$ cat src/rtl/bts_pkg.sv
// rtl/bts_pkg.sv - shared constants, mode clamp and symbol entry type for byte_to_symbol_buf
// Optional feature macro: BTS_SYNC_MARK_EN (adds the sync flag to sym_t users)
package bts_pkg;

    localparam int BTS_MIN_M = 2;
    localparam int BTS_MAX_M = 8;

    // One FIFO entry at the default symbol width: payload plus sync flag.
    typedef struct packed {
        logic                 sync;
        logic [BTS_MAX_M-1:0] data;
    } sym_t;

    // Bring an out-of-range bits-per-symbol request back into 2..max_m.
    function automatic logic [3:0] clamp_mode(input logic [3:0] mode, input int max_m);
        if (int'(mode) < BTS_MIN_M) begin
            return 4'(BTS_MIN_M);
        end
        if (int'(mode) > max_m) begin
            return 4'(max_m);
        end
        return mode;
    endfunction

endpackage

$ cat src/rtl/bts_sym_fifo.sv
// rtl/bts_sym_fifo.sv - DEPTH-entry synchronous symbol FIFO with occupancy output
// Ports:
//   iClk, iClrn      clock, asynchronous active-low reset
//   iWrEn, iWrData   write strobe and entry (ignored while full)
//   iRdEn            pop strobe (ignored while empty)
//   oRdData          head entry, read combinationally from registered storage
//   oFull            level == DEPTH
//   oLevel           number of stored entries
module bts_sym_fifo #(
    parameter int W     = 8,
    parameter int DEPTH = 4
) (
    input  logic                       iClk,
    input  logic                       iClrn,
    input  logic                       iWrEn,
    input  logic [W-1:0]               iWrData,
    input  logic                       iRdEn,
    output logic [W-1:0]               oRdData,
    output logic                       oFull,
    output logic [$clog2(DEPTH):0]     oLevel
);

    localparam int PTR_W = $clog2(DEPTH);
    localparam int LVL_W = $clog2(DEPTH) + 1;

    logic [W-1:0]     mem_q [DEPTH];
    logic [W-1:0]     mem_d [DEPTH];
    logic [PTR_W-1:0] wr_ptr_q, wr_ptr_d;
    logic [PTR_W-1:0] rd_ptr_q, rd_ptr_d;
    logic [LVL_W-1:0] level_q, level_d;
    logic             wr_ok, rd_ok;

    always_comb begin
        oFull   = (level_q == LVL_W'(DEPTH));
        oLevel  = level_q;
        oRdData = mem_q[rd_ptr_q];

        wr_ok = iWrEn && !oFull;
        rd_ok = iRdEn && (level_q != '0);

        mem_d    = mem_q;
        wr_ptr_d = wr_ptr_q;
        rd_ptr_d = rd_ptr_q;
        level_d  = level_q;

        if (wr_ok) begin
            mem_d[wr_ptr_q] = iWrData;
            wr_ptr_d        = wr_ptr_q + PTR_W'(1);
        end
        if (rd_ok) begin
            rd_ptr_d = rd_ptr_q + PTR_W'(1);
        end
        // Pointers wrap naturally because DEPTH is a power of two.
        case ({wr_ok, rd_ok})
            2'b10:   level_d = level_q + LVL_W'(1);
            2'b01:   level_d = level_q - LVL_W'(1);
            default: level_d = level_q;
        endcase
    end

    always_ff @(posedge iClk or negedge iClrn) begin
        if (!iClrn) begin
            for (int i = 0; i < DEPTH; i++) begin
                mem_q[i] <= '0;
            end
            wr_ptr_q <= '0;
            rd_ptr_q <= '0;
            level_q  <= '0;
        end else begin
            mem_q    <= mem_d;
            wr_ptr_q <= wr_ptr_d;
            rd_ptr_q <= rd_ptr_d;
            level_q  <= level_d;
        end
    end

endmodule

$ cat src/rtl/byte_to_symbol_buf.sv
// rtl/byte_to_symbol_buf.sv - MPEG-TS byte to MSB-first QAM symbol converter with output FIFO
// Optional feature macro: BTS_SYNC_MARK_EN (flags the symbol holding the MSB of a sync byte)
// Ports:
//   iClk, iClrn              clock, asynchronous active-low reset
//   iMode                    bits per symbol request (clamped to 2..MAX_M, latched when empty)
//   iValid, iData, iPSync    input byte handshake, byte, packet-start marker
//   oReady                   a byte can be accepted this cycle
//   oValid, iReady           output symbol handshake
//   oData                    right-aligned symbol, upper bits zero
//   oSync                    symbol carries the first bit of a sync byte
//   oLevel                   FIFO occupancy
module byte_to_symbol_buf
    import bts_pkg::*;
#(
    parameter int MAX_M = 8,
    parameter int DEPTH = 4,
    parameter int ACC_W = MAX_M + 7
) (
    input  logic                       iClk,
    input  logic                       iClrn,
    input  logic [3:0]                 iMode,
    input  logic                       iValid,
    input  logic [7:0]                 iData,
    input  logic                       iPSync,
    output logic                       oReady,
    output logic                       oValid,
    input  logic                       iReady,
    output logic [MAX_M-1:0]           oData,
    output logic                       oSync,
    output logic [$clog2(DEPTH):0]     oLevel
);

    localparam int CNT_W = $clog2(ACC_W + 1);
`ifdef BTS_SYNC_MARK_EN
    localparam int ENT_W = MAX_M + 1;
`else
    localparam int ENT_W = MAX_M;
`endif

    // Valid bits are kept left-aligned in acc_q: the oldest bit is acc_q[ACC_W-1].
    logic [ACC_W-1:0] acc_q, acc_d;
    logic [CNT_W-1:0] cnt_q, cnt_d;
    logic [3:0]       mode_q, mode_d;

    logic [ACC_W-1:0] acc_mid;
    logic [CNT_W-1:0] cnt_mid;
    logic [ACC_W-1:0] byte_ext;
    logic [MAX_M-1:0] sym;
    logic             accept;
    logic             extract;
    logic             fifo_full;
    logic [ENT_W-1:0] wr_entry;
    logic [ENT_W-1:0] rd_entry;
    logic             rd_en;

    always_comb begin
        // Readiness looks only at the current count, not at a same-cycle extract.
        oReady  = (int'(cnt_q) + 8 <= ACC_W);
        accept  = iValid && oReady;
        extract = (int'(cnt_q) >= int'(mode_q)) && !fifo_full;

        sym = acc_q[ACC_W-1 -: MAX_M] >> (MAX_M - int'(mode_q));

        // Extract first, then append the new byte right below whatever remains.
        acc_mid  = extract ? (acc_q << mode_q) : acc_q;
        cnt_mid  = extract ? (cnt_q - CNT_W'(mode_q)) : cnt_q;
        byte_ext = {{(ACC_W-8){1'b0}}, iData};

        acc_d  = acc_mid;
        cnt_d  = cnt_mid;
        mode_d = mode_q;
        if (accept) begin
            acc_d = acc_mid | (byte_ext << (ACC_W - 8 - int'(cnt_mid)));
            cnt_d = cnt_mid + CNT_W'(8);
            // Width changes only take effect on a symbol boundary of an empty accumulator.
            if (cnt_q == '0) begin
                mode_d = clamp_mode(iMode, MAX_M);
            end
        end
    end

    always_ff @(posedge iClk or negedge iClrn) begin
        if (!iClrn) begin
            acc_q  <= '0;
            cnt_q  <= '0;
            mode_q <= 4'(MAX_M);
        end else begin
            acc_q  <= acc_d;
            cnt_q  <= cnt_d;
            mode_q <= mode_d;
        end
    end

`ifdef BTS_SYNC_MARK_EN
    // sync_pos_q: offset of the pending sync MSB from the top of the accumulator.
    logic             sync_pend_q, sync_pend_d;
    logic [CNT_W-1:0] sync_pos_q, sync_pos_d;
    logic             sync_hit;

    always_comb begin
        sync_hit    = extract && sync_pend_q && (int'(sync_pos_q) < int'(mode_q));
        sync_pend_d = sync_pend_q;
        sync_pos_d  = sync_pos_q;
        if (extract && sync_pend_q) begin
            if (sync_hit) begin
                sync_pend_d = 1'b0;
            end else begin
                sync_pos_d = sync_pos_q - CNT_W'(mode_q);
            end
        end
        // A newer sync byte replaces one that has not been emitted yet.
        if (accept && iPSync) begin
            sync_pend_d = 1'b1;
            sync_pos_d  = cnt_mid;
        end
        wr_entry = {sync_hit, sym};
        oSync    = rd_entry[MAX_M];
    end

    always_ff @(posedge iClk or negedge iClrn) begin
        if (!iClrn) begin
            sync_pend_q <= 1'b0;
            sync_pos_q  <= '0;
        end else begin
            sync_pend_q <= sync_pend_d;
            sync_pos_q  <= sync_pos_d;
        end
    end
`else
    logic unused_psync;

    always_comb begin
        unused_psync = iPSync;
        wr_entry     = sym;
        oSync        = 1'b0;
    end
`endif

    always_comb begin
        oValid = (oLevel != '0);
        rd_en  = oValid && iReady;
        oData  = rd_entry[MAX_M-1:0];
    end

    bts_sym_fifo #(
        .W     (ENT_W),
        .DEPTH (DEPTH)
    ) u_fifo (
        .iClk    (iClk),
        .iClrn   (iClrn),
        .iWrEn   (extract),
        .iWrData (wr_entry),
        .iRdEn   (rd_en),
        .oRdData (rd_entry),
        .oFull   (fifo_full),
        .oLevel  (oLevel)
    );

endmodule
$ cat config.mk
export PLATFORM = asap7
export DESIGN_NAME = byte_to_symbol_buf
export DESIGN_NICKNAME = d
export VERILOG_FILES = /design/src/rtl/bts_pkg.sv /design/src/rtl/bts_sym_fifo.sv /design/src/rtl/byte_to_symbol_buf.sv
export SDC_FILE = /design/constraint.sdc
export NUM_CORES = 1
export LEC_CHECK = 0
export BUFFER_PORTS_ARGS = -buffer_cell BUFx2_ASAP7_75t_R
export CAP_MARGIN = 10
export CORE_UTILIZATION = 53
export CORNER = TC
export DETAILED_ROUTE_END_ITERATION = 10
export PLACE_DENSITY = 0.84
export SLEW_MARGIN = 20
export SYNTH_ARGS = -nofsm -noshare
export SYNTH_HDL_FRONTEND = slang
export SYNTH_HIERARCHICAL = 1
export SYNTH_MINIMUM_KEEP_SIZE = 0
export SYNTH_SLANG_ARGS = --single-unit
$ cat constraint.sdc
# times in ps, capacitances in fF
create_clock -name iClk -period 1020 [get_ports iClk]
set_input_delay 204 -clock iClk [delete_from_list [all_inputs] [get_ports iClk]]
set_output_delay 204 -clock iClk [all_outputs]
set_load 5 [all_outputs]
* Word level (Yosys, flattened, before mapping)
Cells that the tools add are included.
** Storage, ports and cells
- Memories kept :: 0
- Word-level logic and storage cells :: 68
- Register bits after elaboration :: 62
- Latch bits :: 0
- ROM bits :: 0
- RAM bits :: 0
- Output and inout bits :: 14
** Operators by class
- Divide/modulo/power cells :: 0
- Bitwise operators :: 3
- $add $sub $neg :: 9
- Shifts and indexed selects :: 3
- Multipliers :: 0
- Magnitude comparators :: 7
- Eq/ne operators :: 3
- Muxes and demuxes :: 22
- Reductions and logical operators :: 11
** Operator list (number)
- $bwmux W32 :: 1
- $shl A8 B32 Y15 :: 1
- $shr A8 B32 Y8 :: 1
- $mux W15 :: 2
- $mux W4 :: 6
- $mux W8 :: 3
- $bmux W8 S2 :: 1
- $demux W8 S2 :: 1
- $or A15 B15 Y15 :: 1
- $shl A15 B4 Y15 :: 1
- $mux W1 :: 7
- $ge A3 B3 Y1 const B :: 2
- $logic_and A1 B1 Y1 :: 6
- $not A2 Y3 :: 2
- $pmux W3 S2 :: 1
- $add A4 B4 Y5 const B :: 1
- $le A5 B4 Y1 const B :: 1
- $sub A3 B4 Y5 const A :: 1
- $sub A4 B4 Y5 const A :: 1
- $add A2 B1 Y2 const B :: 2
- $add A4 B4 Y4 const B :: 1
- $ge A4 B4 Y1 :: 1
- $gt A4 B4 Y1 const B :: 1
- $logic_not A4 Y1 :: 1
- other kinds (12) :: 12

* Logic depth before layout (Yosys ltp)
Gate-level depths: netlist (run 1).
- Depth in word-level cells :: 9
- Mapped depth :: 15

* Cells and area by module
Netlist (run 1), hierarchy kept.
** By module, submodules not included
- byte_to_symbol_buf :: area each 39.031 um^2, instances 1, cells each 328
- bts_sym_fifo :: area each 31.187 um^2, instances 1, cells each 212

* Least setup slack after synthesis (run 1)
No wires, ideal clock.
- Path type :: reg-to-reg
- Start point :: register u_fifo.level_q[1] (netlist: u_fifo/oLevel[1])
- End point :: register u_fifo/mem_q[25] in the netlist's numbering
- Path slack :: 595.0 ps
- Stages on the path, launching flop included :: 16
- Arrival time :: 406.2 ps
- Path buffers :: 4
- Period minus slack after synthesis :: 425.0 ps
- Cells stage by stage :: DFFASRHQNx1 BUFx4f AND2x4 AND2x2 INVx1 OA21x2 OA21x2 NAND2x2 INVx3 BUFx2 BUFx6f AND3x4 OAI21x1 BUFx6f NAND2x1 OA21x2
** On the way
- Word-level cells in the longest chain between the ends :: 4
** RTL lines
- start, declared :: RTL line bts_sym_fifo.sv:30 : logic [LVL_W-1:0] level_q, level_d;
- start signal, assigned :: RTL line bts_sym_fifo.sv:73 : level_q <= level_d;
- $eq A3 B3 Y1 :: RTL line bts_sym_fifo.sv:34 : oFull = (level_q == LVL_W'(DEPTH));
- named net fifo_full :: RTL line byte_to_symbol_buf.sv:51 : logic fifo_full;
- $logic_not A1 Y1 :: RTL line byte_to_symbol_buf.sv:60 : extract = (int'(cnt_q) >= int'(mode_q)) && !fifo_full;
- $logic_and A1 B1 Y1 :: RTL line byte_to_symbol_buf.sv:60
- named net extract :: RTL line byte_to_symbol_buf.sv:50 : logic extract;
- $logic_and A1 B1 Y1 :: RTL line bts_sym_fifo.sv:38 : wr_ok = iWrEn && !oFull;
- end signal, assigned :: RTL line bts_sym_fifo.sv:70 : mem_q <= mem_d;
- end, declared :: RTL line bts_sym_fifo.sv:26 : logic [W-1:0] mem_q [DEPTH];
The timed path passes the listed nets, and every way through them passes these cells.
A chain may end at the register's enable or synchronous reset.

* Final worst setup path (run 1)
- Start point :: register mode_q[1]
- End point :: register acc_q[10]
** On the way
- Word-level cells in the longest chain between the ends :: 7
- Elaborated cells between the ends (all ways) :: 10
** RTL lines
- start, declared :: RTL line byte_to_symbol_buf.sv:43 : logic [3:0] mode_q, mode_d;
- start signal, assigned :: RTL line byte_to_symbol_buf.sv:86 : mode_q <= 4'(MAX_M);
- start signal, assigned :: RTL line byte_to_symbol_buf.sv:90 : mode_q <= mode_d;
- $ge A4 B4 Y1 :: RTL line byte_to_symbol_buf.sv:60
- $logic_and A1 B1 Y1 :: RTL line byte_to_symbol_buf.sv:60
- $mux W4 :: RTL line byte_to_symbol_buf.sv:66 : cnt_mid = extract ? (cnt_q - CNT_W'(mode_q)) : cnt_q;
- $sub A3 B4 Y5 :: RTL line byte_to_symbol_buf.sv:73 : acc_d = acc_mid | (byte_ext << (ACC_W - 8 - int'(cnt_mid)));
- $shl A8 B32 Y15 :: RTL line byte_to_symbol_buf.sv:73
- $or A15 B15 Y15 :: RTL line byte_to_symbol_buf.sv:73
- $mux W15 * :: RTL line byte_to_symbol_buf.sv:72 : if (accept) begin
- named net acc_d[10] :: RTL line byte_to_symbol_buf.sv:41 : logic [ACC_W-1:0] acc_q, acc_d;
- end signal, assigned :: RTL line byte_to_symbol_buf.sv:84 : acc_q <= '0;
- end signal, assigned :: RTL line byte_to_symbol_buf.sv:88 : acc_q <= acc_d;
- end, declared :: RTL line byte_to_symbol_buf.sv:41
Mark *: on every way through the listed nets, which the timed path passes. The rest lies on a longest branch.

==> impl_metrics.ini, run 1 <==
[worst_setup_path]
r2r_start = mode_q[1]
crit_buf_inv = 1
crit_path_top_delay_cell = DFFASRHQNx1
crit_path_start = mode_q[1]
cp-end-kind = register
cp.required_ps = 1079
critical_path.top_delay_family = compound AO/OA/AOI/OAI gates
rrSetupSlack_ps = 451
reg2reg_to = acc_q[10]
cp.arrival_ps = 628
ff2ff_path_depth = 8
cp_max_fo = 27
worstSetupPathType = register to register
start_kind = register
crit_chain = INVx1, AO31x2, AND5x1, OR4x1, OA211x2, AO21x1, OA21x2, AO221x2
slowest_delay_ps = 149

[cts]
path_clk_slew_ps = 24
cts_tree = built
cts_resized = 0
cts.sink_count = 62
clock_latency_ps = 64
cts_setup_buffers = 0
cts_root_buffer = BUFx4
cts_buffers = 9
cts_buffer_depth = 2
holdBufCountCts = 0
htreeDepth = 3

[route]
ant_nets = 0
via_count = 5219
m4_length_um = 137
route.m3.wl_um = 702
drt_wl_total_mm = 1.34
wl_per_cell_um = 1.95
drt_pass1_iterations = 4
via_per_inst = 7.56
m2_length_um = 468
drc = 0
drt_iter0_drc = 178

[timing]
clock-skew-final_ps = 4.13
slew_viol_final = 0
final_hold_viol_count = 0
hold_slack_ps = 68.9
slew_headroom = 0.327
tightest_slew_ps = 215
min_period_over_period = 0.558
fin_tns_setup_ps = 0
max_freq_ghz = 1.76
rsz0062_at_grt = no
setup_ws_ps = 451
finalSetupViolCount = 0
min_period_ps = 569

[die]
fp.dieArea_um2 = 183
core_area_um2 = 130
die_h_um = 13.5
num_io_pins = 31
initial_utilization = 0.541
rows = 42
die-width_um = 13.5

[synthesis]
ys.flop_type = DFFASRHQNx1
synth_seq_cells = 62
synth.distinct_cells = 43
synth-warning-count = 33
synth.avg_cell_area_um2 = 0.130
ys_async_sr_fraction = 1.00
syn_inst = 540
seq_area_frac_synth = 0.335
syn_area_um2 = 70.2

[finish]
fin_cells = 690
n_antenna_cell = 0
final_core_util = 0.579
final_net_count = 619
drive_gt1_frac = 0.335
layout-area-overhead-vs-synth_pct = 6.96

[global_routing]
grtUsageTotal = 0.0934
grt_first_pass_wirelength_mm = 2.22
overflow = 0
grt_pass1_vias = 4665
grt_max_degree = 63

[pwr]
peakVddDrop_v = 0.00273
power.leakage_nw = 60.6
p_per_area_nw_per_um2 = 4620

[min_path]
holdCritPathClass = register to register
hold_end = u_fifo/mem_q[17]
min_from = u_fifo/mem_q[17]
whs_path_depth = 2

[placement]
place_inst = 674
gp_congestion = 0.582
place_ws_ps = 465
dpl.hpwl_um = 964
port_buffers = 28

[status]
outcome = complete, no violations

[run]
maxCapViolations = 0
through the flow:
stage	instance area (um^2)	total power [W]
CTS	75.1	0.000347
finish	75.1	0.000347
floorplan	72.8	0.000284
detailed placement	73.5	0.000296
global route	75.1	0.000360
global placement	73.5	0.000292
worst max path at each step:
stage	to	slack (ps)	cells past startpoint
after floorplan	u_fifo/mem_q[25]	595	15
after global placement	acc_q[10]	474	8
after detailed placement	acc_q[10]	465	8
after CTS	acc_q[5]	463	8
after global routing	acc_q[7]	441	8
final	acc_q[10]	451	8
worst register-to-register path, delay by kind of cell, from the launching register on:
family	cells	stage delay (ps)
AO/OA/AOI/OAI	5	200
AND/OR/NAND/NOR	2	93
flip-flops	1	149
buffers and inverters	1	122
where the power goes:
group,internal [W],switching (W),leakage [nW],total [W]
Clock,0.0000221,0.0000301,1.98,0.0000523
Sequential,0.0000821,0.0000239,9.92,0.000106
Combinational,0.0000880,0.000101,48.7,0.000189
kinds of logic (layout without fill, tap and decap cells):
family	count (synthesis)	count (layout)	share of synthesized area
xor gates and xnor gates	8	8	0.0183
DFF	62	62	0.335
AOI/OAI and AO/OA	204	204	0.330
adders and majority gates	1	1	0.00291
other	3	63	0.00187
buffers and inverters	96	102	0.0968
and+or+nand+nor	166	166	0.215
cell usage after synthesis (all sizes together), types with 6 or more instances:
cell | count | area (um^2)
OR3 | 10 | 0.875
INV | 54 | 2.57
AOI21 | 14 | 1.63
AND2 | 36 | 3.21
OAI21 | 8 | 0.933
AND3 | 23 | 2.13
NAND2 | 54 | 4.90
NOR2 | 22 | 1.92
AO21 | 61 | 5.38
OA21 | 48 | 4.90
AND4 | 11 | 1.12
XNOR2 | 6 | 0.962
BUF | 42 | 4.23
DFFASRHQN | 62 | 23.5
OA211 | 33 | 3.85
AO221 | 17 | 2.52
layout make-up:
type	instances	area, um^2
Inverter	54	2.57
Clock inverter	6	0.554
Tie cell	63	2.76
Timing Repair Buffer	32	2.39
Multi-Input combinational cell	379	39.8
Clock buffer	10	1.09
Tap cell	84	2.45
Fill cell	661	54.7
Sequential cell	62	23.5
cells in the final DEF (no fill, tap or decap), types with 2 or more instances in the layout:
cell	count
AO22x1	2
NOR2x1	22
OA21x2	48
INVx1	47
INVx2	2
OA31x2	2
AO32x1	4
OR4x1	4
AO21x1	58
BUFx3	4
AO21x2	3
BUFx2	28
OAI22x1	5
INVx3	4
AO211x2	5
OR3x1	10
AND4x1	11
NAND2x1	51
TIEHIx1	62
XOR2x2	2
AO221x1	14
AND2x2	35
XNOR2x2	6
AOI211x1	3
OR2x2	5
INVx4	5
DFFASRHQNx1	62
AND3x1	22
OA211x2	33
BUFx4	9
OAI21x1	8
NAND2x2	3
AO221x2	3
AOI21x1	14
metal layers:
metal  vias to the layer above  global-route usage  share of wire
M1                        1945                   -              -
M2                        2864               0.211           0.35
M3                         367               0.195           0.52
M4                          43              0.0230           0.10
M5                           0              0.0261          0.025
M6                           0                   0              0
M7                           -                   0              0
sequential cells by signal, indices dropped and copies added, names as in the netlist:
name	flops
acc_q	15
cnt_q	4
mode_q	4
u_fifo/mem_q	32
u_fifo/oLevel	3
u_fifo/rd_ptr_q	2
u_fifo/wr_ptr_q	2
No activity file was read; power rests on OpenSTA's default activity.
==> inputs of run 2 (changes only) <==
- PLACE_DENSITY: 0.84 -> 0.87
- clock period: 1020 -> 460 ps (I/O delays scaled with it)
==> run 2 against run 1 <==
Net effect:
- combinational power increased by 130%
- register-to-register slack got worse by 420 ps
- sequential share of layout area decreased by 0.44 points
- sequential power increased by 110%
- clock-buffer cell count unchanged
- die area unchanged
- critical path depth increased by 2
- via count increased by 1.2%
- sequential cell count unchanged
- largest power group unchanged
==> impl_metrics.ini, run 2 (synthesized netlist as in run 1, its figures left out) <==
[worst_setup_path]
crit_buf_inv = 2
crit_path_top_delay_cell = DFFASRHQNx1
cp.required_ps = 518
cp-end-kind = register
start_kind = register
crit_chain = INVx3, AND2x2, INVx1, OA211x2, AO32x1, OR4x1, OA211x2, AO21x1, OA21x2, AO221x2
critical_path.top_delay_family = compound AO/OA/AOI/OAI gates
worstSetupPathType = register to register
crit_top_cell = OA211x2
cp_max_fo = 13
cp.arrival_ps = 485
slowest_delay_ps = 70

[finish]
mostFrequentLayoutCells = DFFASRHQNx1 (62), TIEHIx1 (62), AO21x1 (58), NAND2x1 (51), OA21x2 (48)
multiInputGateArea_um2 = 39.8
fillers = 619
largest-register = u_fifo/mem_q
layout-area-overhead-vs-synth_pct = 8.49
final_net_count = 630
register_area_um2 = 23.5
n_antenna_cell = 0
largest_reg_flops = 32
drive_gt1_frac = 0.347
largestRegisters = u_fifo/mem_q: 32 flops, acc_q: 15 flops

[route]
drt_wl_total_mm = 1.36
ant_nets = 0
via_per_inst = 7.53
drc = 0
via_count = 5281
drt_iter0_drc = 187
wl_per_cell_um = 1.94
drt_pass1_iterations = 4

[timing]
finalSetupViolCount = 0
min_period_ps = 427
setup_ws_ps = 32.6
rsz0062_at_grt = no
slew_headroom = 0.457
tightest_slew_ps = 174
slew_viol_final = 0
min_period_over_period = 0.929
clock-skew-final_ps = 4.25
final_hold_viol_count = 0
max_freq_ghz = 2.34
fin_tns_setup_ps = 0

[cts]
cts.sink_count = 62
htreeDepth = 3
holdBufCountCts = 0
cts_buffers = 9
cts_tree = built
cts_root_buffer = BUFx4
path_clk_slew_ps = 23
cts_buffer_depth = 2
cts_resized = 0
clock_latency_ps = 63
cts_setup_buffers = 0

[die]
rows = 42
die-width_um = 13.5
initial_utilization = 0.541
core_area_um2 = 130
num_io_pins = 31
die_h_um = 13.5
fp.dieArea_um2 = 183

[global_routing]
overflow = 0
grt_pass1_vias = 4857
grtUsageTotal = 0.0951
grt_max_degree = 40
grt_first_pass_wirelength_mm = 2.25

[run]
maxCapViolations = 0

[placement]
dpl.hpwl_um = 995
place_ws_ps = 39.3
gp_congestion = 0.598
port_buffers = 28

[min_path]
holdCritPathClass = primary input to register

[pwr]
power.leakage_nw = 62.7
p_per_area_nw_per_um2 = 10200
peakVddDrop_v = 0.00524

[status]
outcome = complete, no violations
run 2: final cells by class:
class | count | area share
Clock buffer | 10 | 0.0144
Clock inverter | 6 | 0.00727
Inverter | 54 | 0.0337
Multi-Input combinational cell | 379 | 0.522
Sequential cell | 62 | 0.309
Tap cell | 84 | 0.0322
Tie cell | 63 | 0.0362
Timing Repair Buffer | 43 | 0.0456
run 2: metal layers:
layer	up-vias	global-route usage	wire length, um	share of wire
M1	1967	-	-	-
M2	2861	0.218	458	0.34
M3	407	0.194	698	0.51
M4	46	0.0241	163	0.12
M5	0	0.0289	43	0.032
M6	0	0	0	0
M7	-	0	0	0
run 2: per-stage QoR:
stage / std cells / power [W] / utilization / hold WS (ps) / instance area (um^2)
finish: 701 / 0.000778 / 0.587 / 46.9 / 76.2
global route: 701 / 0.000807 / 0.587 / 43.0 / 76.2
CTS: 701 / 0.000778 / 0.587 / 45.1 / 76.2
detailed placement: 685 / 0.000663 / 0.574 / 69.6 / 74.5
global placement: 685 / 0.000656 / 0.574 / 68.3 / 74.5
floorplan: 600 / 0.000630 / - / 65.3 / 72.8
run 2: worst reg2reg max path, stage by stage (launching register included):
cell	delay [ps]
DFFASRHQNx1	70
INVx3	19
AND2x2	22
INVx1	16
OA211x2	42
AO32x1	38
OR4x1	67
OA211x2	55
AO21x1	31
OA21x2	27
AO221x2	35
run 2: worst paths after layout:
check / start / to / slack [ps] / cells after the start
min: iValid / cnt_q[3] / 47 / 3
min in group asynchronous: iClrn / acc_q[5] / 51 / 1
max in group asynchronous: iClrn / u_fifo/mem_q[1] / 317 / 2
max reg2reg: u_fifo/oLevel[2] / acc_q[10] / 33 / 10
min reg2reg: u_fifo/mem_q[19] / u_fifo/mem_q[19] / 69 / 2
max: u_fifo/oLevel[2] / acc_q[10] / 33 / 10
run 2: power by group:
part	internal [W]	switching, W	leakage (nW)
clock	0.0000493	0.0000662	1.98
sequential	0.000182	0.0000446	9.92
combinational	0.000202	0.000233	50.8
